--- src/rtl/byte_divider.sv ---
// Sequential unsigned restoring divider: one quotient bit per clock, start/ready/done
// handshake, results held in output registers until the next operation completes.
module byte_divider #(
  parameter int WIDTH = 8
) (
  input  logic             clock,
  input  logic             reset_n,
  input  logic             start,
  input  logic [WIDTH-1:0] A,
  input  logic [WIDTH-1:0] B,
  output logic             ready,
  output logic             done,
  output logic [WIDTH-1:0] Quotient,
  output logic [WIDTH-1:0] Remainder,
  output logic             DivByZero
);

  localparam int CW = $clog2(WIDTH + 1);

  typedef enum logic [1:0] {S_IDLE, S_RUN, S_DONE} state_t;

  state_t           r_state, w_next;
  logic [WIDTH-1:0] r_div, r_q, r_rem;
  logic [CW-1:0]    r_cnt;

  logic [WIDTH:0]   w_s;
  logic [WIDTH+1:0] w_sum;
  logic             w_cout;
  logic [WIDTH-1:0] w_q_nxt, w_r_nxt;
  logic             w_last;

  // Trial subtraction as s + ~{0,divisor} + 1; the carry-out doubles as "no borrow".
  assign w_s     = {r_rem, r_q[WIDTH-1]};
  assign w_sum   = {1'b0, w_s} + {1'b0, ~{1'b0, r_div}} + {{(WIDTH+1){1'b0}}, 1'b1};
  assign w_cout  = w_sum[WIDTH+1];
  assign w_r_nxt = w_cout ? w_sum[WIDTH-1:0] : w_s[WIDTH-1:0];
  assign w_q_nxt = {r_q[WIDTH-2:0], w_cout};
  assign w_last  = (r_cnt == CW'(1));

  assign ready = (r_state == S_IDLE);
  assign done  = (r_state == S_DONE);

  always_comb begin
    w_next = r_state;
    case (r_state)
      S_IDLE:  if (start) w_next = (B == '0) ? S_DONE : S_RUN;
      S_RUN:   if (w_last) w_next = S_DONE;
      S_DONE:  w_next = S_IDLE;
      default: w_next = S_IDLE;
    endcase
  end

  always_ff @(posedge clock or negedge reset_n) begin
    if (!reset_n) r_state <= S_IDLE;
    else          r_state <= w_next;
  end

  always_ff @(posedge clock or negedge reset_n) begin
    if (!reset_n) begin
      r_div     <= '0;
      r_q       <= '0;
      r_rem     <= '0;
      r_cnt     <= '0;
      Quotient  <= '0;
      Remainder <= '0;
      DivByZero <= 1'b0;
    end else begin
      case (r_state)
        S_IDLE: if (start) begin
          if (B == '0) begin
            Quotient  <= '1;
            Remainder <= A;
            DivByZero <= 1'b1;
          end else begin
            r_div <= B;
            r_q   <= A;
            r_rem <= '0;
            r_cnt <= CW'(WIDTH);
          end
        end
        S_RUN: begin
          r_q   <= w_q_nxt;
          r_rem <= w_r_nxt;
          r_cnt <= r_cnt - CW'(1);
          if (w_last) begin
            Quotient  <= w_q_nxt;
            Remainder <= w_r_nxt;
            DivByZero <= 1'b0;
          end
        end
        default: ;
      endcase
    end
  end

endmodule

--- config.mk ---
export PLATFORM = ihp-sg13g2
export DESIGN_NAME = byte_divider
export DESIGN_NICKNAME = d
export VERILOG_FILES = /design/src/rtl/byte_divider.sv
export SDC_FILE = /design/constraint.sdc
export NUM_CORES = 1
export LEC_CHECK = 0
export ABC_AREA = 1
export ABC_CLOCK_PERIOD_IN_PS = 1700
export CAP_MARGIN = 25
export CORE_ASPECT_RATIO = 1.4
export CORE_MARGIN = 30
export CORE_UTILIZATION = 30
export DETAILED_ROUTE_END_ITERATION = 6
export DONT_BUFFER_PORTS = 1
export GPL_TIMING_DRIVEN = 1
export HOLD_SLACK_MARGIN = 0.05
export PLACE_DENSITY = 0.43
export SYNTH_ARGS = -nofsm -noshare
export SYNTH_HDL_FRONTEND = slang
export SYNTH_SLANG_ARGS = --single-unit
--- constraint.sdc ---
create_clock -name clock -period 1.7 [get_ports clock]
set_input_delay 0.17 -clock clock [delete_from_list [all_inputs] [get_ports clock]]
set_output_delay 0.17 -clock clock [all_outputs]
set_load 0.005 [all_outputs]
### Word-level counts from Yosys, hierarchy flattened

Index checks and enable logic that the tools add are counted.

| word-level totals | value |
|---|---|
| logic and storage cells | 53 |
| register bits after elaboration | 47 |
| input bits | 19 |
| output and inout bits | 19 |

| operators by class | value |
|---|---|
| equality and inequality tests | 7 |
| $add $sub $neg | 3 |
| multiplexer cells | 26 |
| reduce and logical (&&, ||, !) cells | 7 |
| bitwise operators | 2 |

Operator list:

| cell | number |
|---|---|
| $mux 8 | 11 |
| $pmux 8 s2 | 4 |
| $add 10x1->10 const B | 1 |
| $add 9x9->10 | 1 |
| $not 8->9 | 1 |
| $logic_not 8->1 | 1 |
| $mux 4 | 2 |
| $pmux 4 s2 | 1 |
| $mux 2 | 3 |
| $ne 2x2->1 const B | 3 |
| $reduce_and 3->1 | 2 |
| $eq 4x1->1 const B | 1 |
| $pmux 2 s2 | 1 |
| $reduce_and 4->1 | 1 |
| $sub 4x1->4 const B | 1 |
| $mux 1 | 3 |
| $eq 2x1->1 const B | 1 |
| $eq 2x2->1 const B | 1 |
| $logic_not 2->1 | 1 |
| $ne 2x1->1 const B | 1 |
| $pmux 1 s2 | 1 |
| $reduce_and 2->1 | 1 |
| $reduce_bool 2->1 | 1 |
| $not 1->1 | 1 |

### Longest topological paths before layout

Gate-level depths: netlist of run 1.

| depth | value |
|---|---|
| depth after elaboration | 6 |
| mapped depth | 18 |
| mapped depth without buffers | 18 |

### Worst setup path before layout of run 1

Ideal clock, no wire load.

| timing path | value |
|---|---|
| kind | reg-to-reg |
| start point | reg r_div[0] |
| end point | reg Remainder[1] |
| setup slack | 0.298 ns |
| cell stages (with the launch flop) | 18 |
| setup time | 0.120 ns |
| period minus slack after synthesis | 1.402 ns |
| path buffers | 0 |
| required time | 1.580 ns |
| arrival | 1.282 ns |
| path through | dfrbpq_1 -> inv_2 -> nor2_2 -> o21ai_1 -> nand2_1 -> nand2_2 -> nand2_2 -> nand2_2 -> nand2_2 -> nand2_2 -> nand2_2 -> nand3_1 -> nand3_1 -> nand2_2 -> nor2_2 -> nand2_1 -> nand3_1 -> nor2b_1 |

| between the ends | value |
|---|---|
| word-level cells in the longest chain between the ends | 6 |

Ends and longest elaborated chain:

| what | RTL line | source |
|---|---|---|
| from (decl) | 23 | `logic [WIDTH-1:0] r_div, r_q, r_rem;` |
| from (signal assigned) | 60 | `r_div <= '0;` |
| from (signal assigned) | 75 | `r_div <= B;` |
| $not 8->9 | 34 | `assign w_sum = {1'b0, w_s} + {1'b0, ~{1'b0, r_div}} + {{(WIDTH+1){1'b0}}, 1'b1};` |
| $add 9x9->10 | 34 |  |
| $add 10x1->10 | 34 |  |
| $mux 8 | 36 | `assign w_r_nxt = w_cout ? w_sum[WIDTH-1:0] : w_s[WIDTH-1:0];` |
| $mux 8 | 85 | `if (w_last) begin` |
| $pmux 8 s2 | 68 | `case (r_state)` |
| to (signal assigned) | 87 | `Remainder <= w_r_nxt;` |
| to (decl) | 14 | `output logic [WIDTH-1:0] Remainder,` |

No other way between the ends. The select of a mux whose other input is x is not followed.
A chain may end at the register's enable or synchronous reset.

### Worst setup path in the final report of run 1

| timing path | value |
|---|---|
| start point | reg r_rem[0] |
| end point | reg Remainder[4] |

| between the ends | value |
|---|---|
| word-level cells in the longest chain between the ends | 5 |

Ends and longest elaborated chain:

| what | RTL line | source |
|---|---|---|
| from (decl) | 23 |  |
| from (signal assigned) | 83 | `r_rem <= w_r_nxt;` |
| $add 9x9->10 | 34 |  |
| $add 10x1->10 | 34 |  |
| $mux 8 | 36 |  |
| $mux 8 | 85 |  |
| $pmux 8 s2 | 68 |  |

No other way between the ends. The select of a mux whose other input is x is not followed.

==> results of run 1 <==
-- timing repair --
| item | 4_1_cts | 5_1_grt |
|---|---|---|
| setup endpoints to repair | 0 | 7 |
| resized for setup | 0 | 4 |
| setup buffers | 0 | 4 |
| hold buffers | 0 | 0 |
-- cell families after synthesis --
kind of cell / after synthesis / synth area share
XOR/XNOR: 11 / 0.0370
AND/OR/NAND/NOR: 139 / 0.262
AO/OA/AOI/OAI: 53 / 0.113
flip-flops: 47 / 0.534
buffers and inverters: 33 / 0.0542
-- per-stage QoR --
stage	area (sq um)	hold slack, ps	worst slack [ps]
3_3_place_gp	4360	274	104
3_5_place_dp	4360	275	82.2
5_1_grt	4640	80.2	-21.8
4_1_cts	4580	81.9	66.7
2_1_floorplan	4310	267	298
6_report	4640	94.2	137
-- layout make-up --
type	count	share of cell area
flip-flops and latches	47	0.497
clock buffers	9	0.0458
inverters	24	0.0293
multi-input cells	203	0.386
repair buffers	24	0.0411
clock inverters	1	0.00117
-- metal layers --
layer,routed length (um),global-route usage,vias up,part of all wire
Metal5,0,0,-,0
Metal4,112,0,0,0.013
Metal3,3770,0.0583,11,0.44
Metal2,4770,0.0964,831,0.55
Metal1,-,-,1001,-
-- cell usage in the layout (no fill, tap or decap), drive strengths merged, types with 4 or more instances in the layout --
master  count
xnor2       7
nand3      19
buf        33
o21ai      23
xor2        4
nor2       38
dfrbpq     47
a21oi      29
nand2      59
nor2b      16
inv        25
-- how the worst max path moves through the flow --
stage / start / depth (start not counted) / slack (ps) / end
after global routing: r_rem[0] / 15 / -20 / Remainder[2]
after global placement: r_div[0] / 17 / 100 / Remainder[4]
after detailed placement: r_div[0] / 17 / 80 / Remainder[4]
final: r_rem[0] / 17 / 140 / Remainder[4]
after floorplan: r_div[0] / 17 / 300 / Remainder[1]
after CTS: r_div[0] / 17 / 70 / Remainder[2]
-- critical path, delay by kind of cell (launching register included) --
family / cells / cell delay, ps
and+or+nand+nor: 15 / 1040
DFF: 1 / 200
AOI/OAI and AO/OA: 1 / 100
buffers and inverters: 1 / 100
-- cells in the mapped netlist, types with 3 or more instances --
cell / number
nor2b_1: 16
a21oi_1: 28
xor2_1: 4
inv_1: 21
nand2_1: 50
dfrbpq_1: 47
buf_1: 7
nand3_1: 19
nand2_2: 9
inv_2: 3
nor2_1: 36
xnor2_1: 7
o21ai_1: 23
-- state kept, by name (all words and copies together), names as in the netlist --
register / flops
Quotient: 8
Remainder: 8
r_div: 8
r_q: 8
r_rem: 8
r_cnt: 4
r_state: 2
DivByZero: 1
==> summary.md, run 1 <==
| Metric | Value |
|---|---|
| Worst-path fanout max | 8 |
| Root Buffer | buf_8 |
| Grt total ovfl | 0 |
| Crit-path cells | nor2_1 > o21ai_1 > nand2_1 > nand2_2 > nand2_2 > nand2_2 > nand2_2 > nand2_2 > nand2_2 > nand3_1 > nand3_1 > nand2_2 > nor2_2 > buf_8 > nand2_1 > nand3_1 > nor2b_1 |
| First-pass GRT wire length | about 13000 um |
| GRT Resource Usage Total | 0.0377 |
| Worst Hold End | r_div[4] |
| Synth Register Bits | between 40 and 50 |
| Post-synthesis instance area | about 4300 sq um |
| Sequential Area | 2300 sq um |
| TritonRoute pass-1 iters | 4 |
| N_taps | 0 |
| CP Launch Type | register |
| CP Capture Type | register |
| Worst-Skew Late Latency | approximately 180 ps |
| Largest cells by area after synthesis | dfrbpq_1, nand2_1, nor2_1 |
| Final setup TNS | 0 ps |
| Die extent in y | 202 um |
| Share of cells above drive strength 1 | 0.0942 |
| Core ar. | about 14000 sq um |
| Routed WL per cell | ~28 um |
| Critical Path Slowest Stage Cell | dfrbpq_1 |
| Synth Area per Inst | 15.2 sq um |
| H-tree levels | 3 |
| R2R Path Start | r_rem[0] |
| Synth warn | 1 |
| Synth unique cells | 22 |
| Die W | roughly 160 um |
| Vias in the first global route | 1935 |
| Worst hold path stage count | 2 |
| ANT nets after route | 0 |
| Initial antenna violation count | 0 |
| Row count | 37 |
| Critical path's largest stage delay | roughly 200 ps |
| WS Path Type | register to register |
| Reg2Reg Setup Slack | between 100 and 150 ps |
| DRC marker count from the first detailed-route iteration | 140 |
| Max Slew Vio Count | 0 |
| Worst hold path class | primary input to register |
| Reg-to-reg endpoint | Remainder[4] |
| Area of the multi-input gates | between 1500 and 2000 sq um |
| Port Buf Inserts | 0 |
| Synth top area share | 0.534 |
| Outcome | finished, final reports clean |
| CTS clk-pin slew, worst paths | 30 ps |
| Top Ports | 38 |
| Worst Tran Pin Value | roughly 360 ps |
| Final Hold Fails | 0 |
| Period Utilization, post-route | 0.920 |
| Worst Skew | approximately 2.9 ps |
| Syn nets | around 300 |
| Final Critical Period | roughly 1600 ps |
| # clock sinks | 47 |
| Remaining DRCs | 0 |
| Fillcell total | around 940 |
| Highest clock rate | about 640 MHz |
| Vias | about 1800 |
| Req. time, crit path | 1760 ps |
| Non-Filler Instances | around 310 |
| Placed insts | 294 |
| Synth Instances | approximately 280 |
| Fin util | 0.329 |
| Drt via density | about 6.0 |
| TritonCTS clock tree | built |
| Max Cap Violations | 0 |
| CTS Buffer Depth | 2 |
| Top cell type by total area after synthesis | dfrbpq_1 |
| Reg2reg path depth | 17 |
| Slew headroom | 0.857 |
| Most frequent CP cell | nand2_2 |
| Most used DFF post-synth | dfrbpq_1 |
| Largest net degree at the start of global routing | between 40 and 50 |
| Final antenna diode count | 0 |
| Num CTS Buffers | 9 |
| Starting Density | 0.306 |
| Max-fanout violation count | 0 |
| WP data arrival | around 1600 ps |
| RePlAce Congestion | 0.486 |
| Sequential share of the synthesized area | 0.534 |
| WL final | between 8000 and 9000 um |
| Area grow syn2layout | 7.49% |
| Die Footprint | roughly 33000 sq um |
| Layout net count | between 300 and 400 |
| Final setup violating endpoints | 0 |
| Min-delay src | B[4] |
| Final HPWL DP | ~6700 um |
| RSZ-0062 raised after global routing | true |
Power of run 1 is left out: the tool's default activity adds up to more than one toggle a clock period on the data nets, which glitch-free logic cannot reach.
==> inputs of run 2 (changes only) <==
ABC_AREA = default   (was 1)
PLACE_DENSITY = 0.42   (was 0.43)
==> run 2 against run 1 <==
  * Design area is 13% higher
  * Global-route usage up 0.60 points
  * Die area is 9.1% higher
  * Count of clock-buffer cells in the layout unchanged
  * Synthesized cell count increased by 12%
  * Via count is 19% higher
==> summary.md, run 2 <==
| Metric | Value |
|---|---|
| Vias | roughly 2200 |
| PwrDens | 986 nW/um^2 |
| Largest cells by area after synthesis | dfrbpq_1, o21ai_1, nand2_1 |
| Worst hold path class | primary input to async pin |
| CTS clk-pin slew, worst paths | approximately 30 ps |
| Period Utilization, post-route | 0.891 |
| Port Buf Inserts | 0 |
| Final antenna diode count | 0 |
| Vias in the first global route | 2262 |
| NetSw | ~1.7 mW |
| Final HPWL DP | roughly 8700 um |
| Grt total ovfl | 0 |
| Int Power | about 3.5 mW |
| # clock sinks | between 40 and 50 |
| Final Hold Fails | 0 |
| Max-fanout violation count | 0 |
| Starting Density | 0.310 |
| Outcome | finished, final reports clean |
| Area grow syn2layout | 6.40% |
| Post-synthesis instance area | slightly below 5000 sq um |
| RSZ-0062 raised after global routing | false |
| Fin worst setup slack | ~180 ps |
| WP data arrival | ~1600 ps |
| Total power | 5.15 mW |
| TritonCTS clock tree | built |
| Commonest cells after routing, fill and taps aside | dfrbpq_1, o21ai_1, nand2_1 |
| Routed WL per cell | ~32 um |
| Synth Instances | between 300 and 400 |
| Worst-Skew Late Latency | roughly 180 ps |
| Die W | 168 um |
| Peak supply drop | 6.43 mV |
| R2R Path Start | r_div[1] |
| WS Path Type | register to register |
| Initial antenna violation count | 0 |
| Place WS | about 120 ps |
| CP Capture Type | register |
| Largest net degree at the start of global routing | 48 |
| Hold buffers post-CTS | 0 |
| Die extent in y | 211 um |
| Synth warn | 1 |
| Top-count cell post-synth | dfrbpq_1 |
| ANT nets after route | 0 |
| Worst Tran Pin Value | ~400 ps |
| First-pass GRT wire length | around 17000 um |
| TritonRoute pass-1 iters | 4 |
| Final setup violating endpoints | 0 |
| Worst-path fanout max | 8 |
| Synth Register Bits | between 40 and 50 |
| Die Footprint | approximately 36000 sq um |
| DRC marker count from the first detailed-route iteration | 90 |
| Switching Share | 0.324 |
| Highest clock rate | between 600 and 700 MHz |
| Fillcell total | 1067 |
| GRT Resource Usage Total | 0.0437 |
| Leakage power | ~700 nW |
| Reg-to-reg endpoint | Remainder[1] |
| Clock Power Share | 0.130 |
| WL final | ~11000 um |
| Synth cell count leaders | dfrbpq_1, o21ai_1, nand2_1 |
| Top cell type by total area after synthesis | dfrbpq_1 |
| Most common cell after layout, fill and taps aside | dfrbpq_1 |
| CP Launch Type | register |
| Most used DFF post-synth | dfrbpq_1 |
| Seq pwr share | 0.499 |
| Drt via density | roughly 6.4 |
| Reg2Reg Setup Slack | 180 ps |
| Synth unique cells | 33 |
| Worst Skew | approximately 3.4 ps |
| Synth Area per Inst | about 15 sq um |
| Slew headroom | 0.844 |
| Row count | 39 |
| Max Cap Violations | 0 |
| Final setup TNS | 0 ps |
| Core ar. | ~16000 sq um |
| Remaining DRCs | 0 |
| Sequential share of the synthesized area | 0.469 |
| Root Buffer | buf_8 |
| Final Critical Period | roughly 1500 ps |
| Num CTS Buffers | 9 |
| Syn nets | about 340 |
| Logic gate share of total power | 0.371 |
| Reg2reg path depth | 10 |
| H-tree levels | 3 |
| Synth top area share | 0.469 |
| Max Slew Vio Count | 0 |
| RePlAce Congestion | a little over 0.5 |
| CTS Buffer Depth | 2 |
| Top Ports | 38 |
| Req. time, crit path | 1740 ps |
| Layout net count | 361 |
| N_taps | 0 |
| Share of cells above drive strength 1 | 0.0762 |
| Fin util | 0.329 |
-- run 2: cell types whose count changed after synthesis, moves of 13 or more --
cell | previous run | this run
and2_1 | 1 | 14
o21ai_1 | 23 | 43
nand2_1 | 50 | 33
nor2_1 | 36 | 23
a21oi_1 | 28 | 15
a21o_1 | 0 | 14
-- run 2: how the worst max path moves through the flow --
stage | start | endpoint | slack, ps | cells past startpoint
after floorplan | r_q[7] | Remainder[2] | 410 | 10
after global placement | B[6] | Remainder[5] | 120 | 8
after detailed placement | B[6] | Remainder[5] | 120 | 8
after CTS | r_div[1] | Remainder[1] | 160 | 10
after global routing | r_div[1] | Remainder[1] | 1 | 10
final | r_div[1] | Remainder[1] | 180 | 10
-- run 2: timing repair --
action,4_1_cts,5_1_grt
setup endpoints to repair,0,1
endpoints found under the hold margin,0,0
gates resized for setup,0,1
setup buffers,0,0
-- run 2: kinds of logic after synthesis --
logic type	Yosys count	share of synthesized area
AOI/OAI and AO/OA	83	0.170
DFF	47	0.469
muxes	10	0.0370
buffers and inverters	36	0.0573
xor gates and xnor gates	6	0.0177
and+or+nand+nor	135	0.249
-- run 2: layer usage --
metal | global-route usage | routed length, um | vias to the layer above
Metal1 | - | - | 1183
Metal5 | 0 | 0 | -
Metal2 | 0.109 | 6000 | 989
Metal3 | 0.0679 | 4770 | 12
Metal4 | 0.00263 | 168 | 0
-- run 2: area by class of cell --
cell class | count | area (sq um) | share of cell area
clock buffer | 9 | 212 | 0.0407
clock inverter | 1 | 5.44 | 0.00104
inverter | 19 | 105 | 0.0202
timing repair buffer | 31 | 270 | 0.0518
sequential | 47 | 2300 | 0.441
multi-input combinational | 234 | 2320 | 0.445
-- run 2: critical path, cell delays in order, from the launching register on --
cell and delay (ps):
dfrbpq_1 230, nand2b_1 90, a21oi_2 110, a22oi_1 140, buf_8 120, a221oi_1 140
o21ai_1 120, buf_8 110, buf_2 110, and4_1 110, nor4_2 120
-- run 2: through the flow --
| step | instance area, sq um | hold slack, ps | cells |
|---|---|---|---|
| 2_1_floorplan | 4910 | 267 | 317 |
| 3_3_place_gp | 5000 | 287 | 331 |
| 3_5_place_dp | 5000 | 298 | 331 |
| 4_1_cts | 5220 | 108 | 341 |
| 5_1_grt | 5220 | 102 | 341 |
| 6_report | 5220 | 98.8 | 341 |
-- run 2: power by group through the flow --
stage          registers [mW]  clock network, mW  logic, mW
5_1_grt                  2.66              0.733       2.17
2_1_floorplan            2.48                  0       1.48
3_5_place_dp             2.62                  0       1.92
4_1_cts                  2.61              0.691       1.93
3_3_place_gp             2.62                  0       1.92
6_report                 2.57              0.670       1.91
Power figures use the tool's default switching activity.
==> inputs of run 3 (changes only) <==
CORE_UTILIZATION = 40   (was 30)
PLACE_DENSITY = 0.54   (was 0.42)
SETUP_SLACK_MARGIN = 0.4   (was default)
==> run 3 against run 2 <==
  * Design area increased by 6.2%
  * First-iteration DRC count is 32% higher
  * Sequential cell count unchanged
  * Cell count increased by 6.5%
  * Sequential power is essentially flat
  * Critical endpoint is now Remainder[2]
  * Highest routed layer unchanged
==> summary.md, run 3 (synthesized netlist as in run 2, its figures left out) <==
| Metric | Value |
|---|---|
| Max Slew Vio Count | 0 |
| Port Buf Inserts | 0 |
| Die extent in y | ~190 um |
| Final Critical Period | between 1000 and 1500 ps |
| Final setup TNS | 0 ps |
| Starting Density | 0.410 |
| Max Cap Violations | 0 |
| TritonCTS clock tree | built |
| # clock sinks | between 40 and 50 |
| N_taps | 0 |
| RePlAce Congestion | 0.517 |
| Grt total ovfl | 0 |
| Die Footprint | about 29000 sq um |
| Total length of routed Metal4 wires | 157 um |
| Slew headroom | 0.909 |
| Commonest cells after routing, fill and taps aside | o21ai_1, dfrbpq_1, nand2_1 |
| Initial antenna violation count | 0 |
| CP Launch Type | register |
| Final HPWL DP | approximately 8200 um |
| Peak supply drop | a little over 10 mV |
| Metal2 wire length | ~6100 um |
| Remaining DRCs | 0 |
| Outcome | finished, final reports clean |
| DRC marker count from the first detailed-route iteration | approximately 120 |
| Share of cells above drive strength 1 | 0.138 |
| CTS clk-pin slew, worst paths | around 50 ps |
| Worst hold path class | primary input to async pin |
| Die W | 154 um |
| Fin util | 0.463 |
| Root Buffer | buf_4 |
| Final setup violating endpoints | 0 |
| Routed WL per cell | around 30 um |
| Core ar. | ~12000 sq um |
| CTS Buffer Depth | 2 |
| Top Ports | 38 |
| Metal3 wire length | 4480 um |
| Vias | roughly 2300 |
| Final Hold Fails | 0 |
| Worst-path fanout max | 5 |
| Vias in the first global route | 2263 |
| Most common cell after layout, fill and taps aside | o21ai_1 |
| Req. time, crit path | between 1500 and 2000 ps |
| Largest net degree at the start of global routing | 48 |
| GRT Resource Usage Total | 0.0504 |
| H-tree levels | 3 |
| Period Utilization, post-route | 0.821 |
| PwrDens | between 900 and 1000 nW/um^2 |
| Area grow syn2layout | 13.0% |
| Final antenna diode count | 0 |
| Num CTS Buffers | 9 |
| Highest clock rate | ~720 MHz |
| Max-fanout violation count | 0 |
| WS Path Type | register to register |
| WP data arrival | 1500 ps |
| Worst-Skew Late Latency | 240 ps |
| WL final | ~11000 um |
| Row count | 34 |
| Drt via density | approximately 6.4 |
| Worst Skew | about 6.5 ps |
| ANT nets after route | 0 |
| First-pass GRT wire length | between 15000 and 20000 um |
| TritonRoute pass-1 iters | 4 |
| Layout net count | 383 |
| Leakage power | 425 nW |
| RSZ-0062 raised after global routing | true |
| CP Capture Type | register |
| Worst Tran Pin Value | approximately 230 ps |
[run 3: cell types whose count changed in the layout (fill, tap and decap cells not counted), moves of 2 or more]
cell,change
dlygate4sd3_1,+11
buf_4,+10
buf_8,-7
dfrbpq_1,-7
dfrbpq_2,+7
buf_2,+6
a21oi_1,-2
a21oi_2,+2
[run 3: critical path, stage by stage, from the launching register on]
cell and delay [ps]:
dfrbpq_1 200, nand2b_2 100, a21oi_2 60, a22oi_1 180, buf_1 120, o21ai_1 70
o21ai_1 130, buf_8 120, buf_2 90, a21oi_2 60, nor4_2 130
[run 3: final cells by class]
class                      count  area (sq um)
clock buffer                   9           131
clock inverter                 1          5.44
fill                         745          6420
inverter                      19           109
multi-input combinational    234          2370
sequential                    47          2320
timing repair buffer          53           619
[run 3: repair_timing]
item,in CTS,in global routing
setup buffers,7,7
hold buffers,6,5
gates cloned,0,0
pin swaps,12,10
hold endpoints to repair,6,12
resized for setup,16,14
endpoints found under the setup margin,25,34
[run 3: stage by stage]
step / setup slack [ps] / power (mW) / std cells / cell area, sq um / hold slack (ps)
6_report: 304 / 5.17 / 363 / 5550 / 38.3
5_1_grt: 231 / 5.53 / 363 / 5550 / 34.7
4_1_cts: 299 / 5.12 / 351 / 5360 / 52.2
3_5_place_dp: 201 / 4.46 / 328 / 4980 / 292
3_3_place_gp: 219 / 4.43 / 328 / 4980 / 290
2_1_floorplan: 411 / 3.96 / 317 / 4910 / 267
[run 3: final timing paths]
path,from,endpoint,slack [ps],cells past startpoint
setup / recovery,r_q[7],Remainder[2],300,10
hold / removal,reset_n,DivByZero,40,0
setup reg to reg,r_q[7],Remainder[2],300,10
hold reg to reg,Remainder[7],Remainder[7],300,2
max in group asynchronous,reset_n,r_rem[1],1070,1
min in group clock,A[4],Remainder[4],70,2
[run 3: report_power, final]
part / switching [mW] / internal (mW)
combinational: 1.11 / 1.03
sequential: 0.335 / 2.26
clock: 0.241 / 0.196
[run 3: per-layer routing]
metal	share of wire	track usage	vias up
Metal2	0.57	0.133	1065
Metal3	0.42	0.0758	27
Metal4	0.015	0	0
Metal5	0	0	-
Metal1	-	-	1222
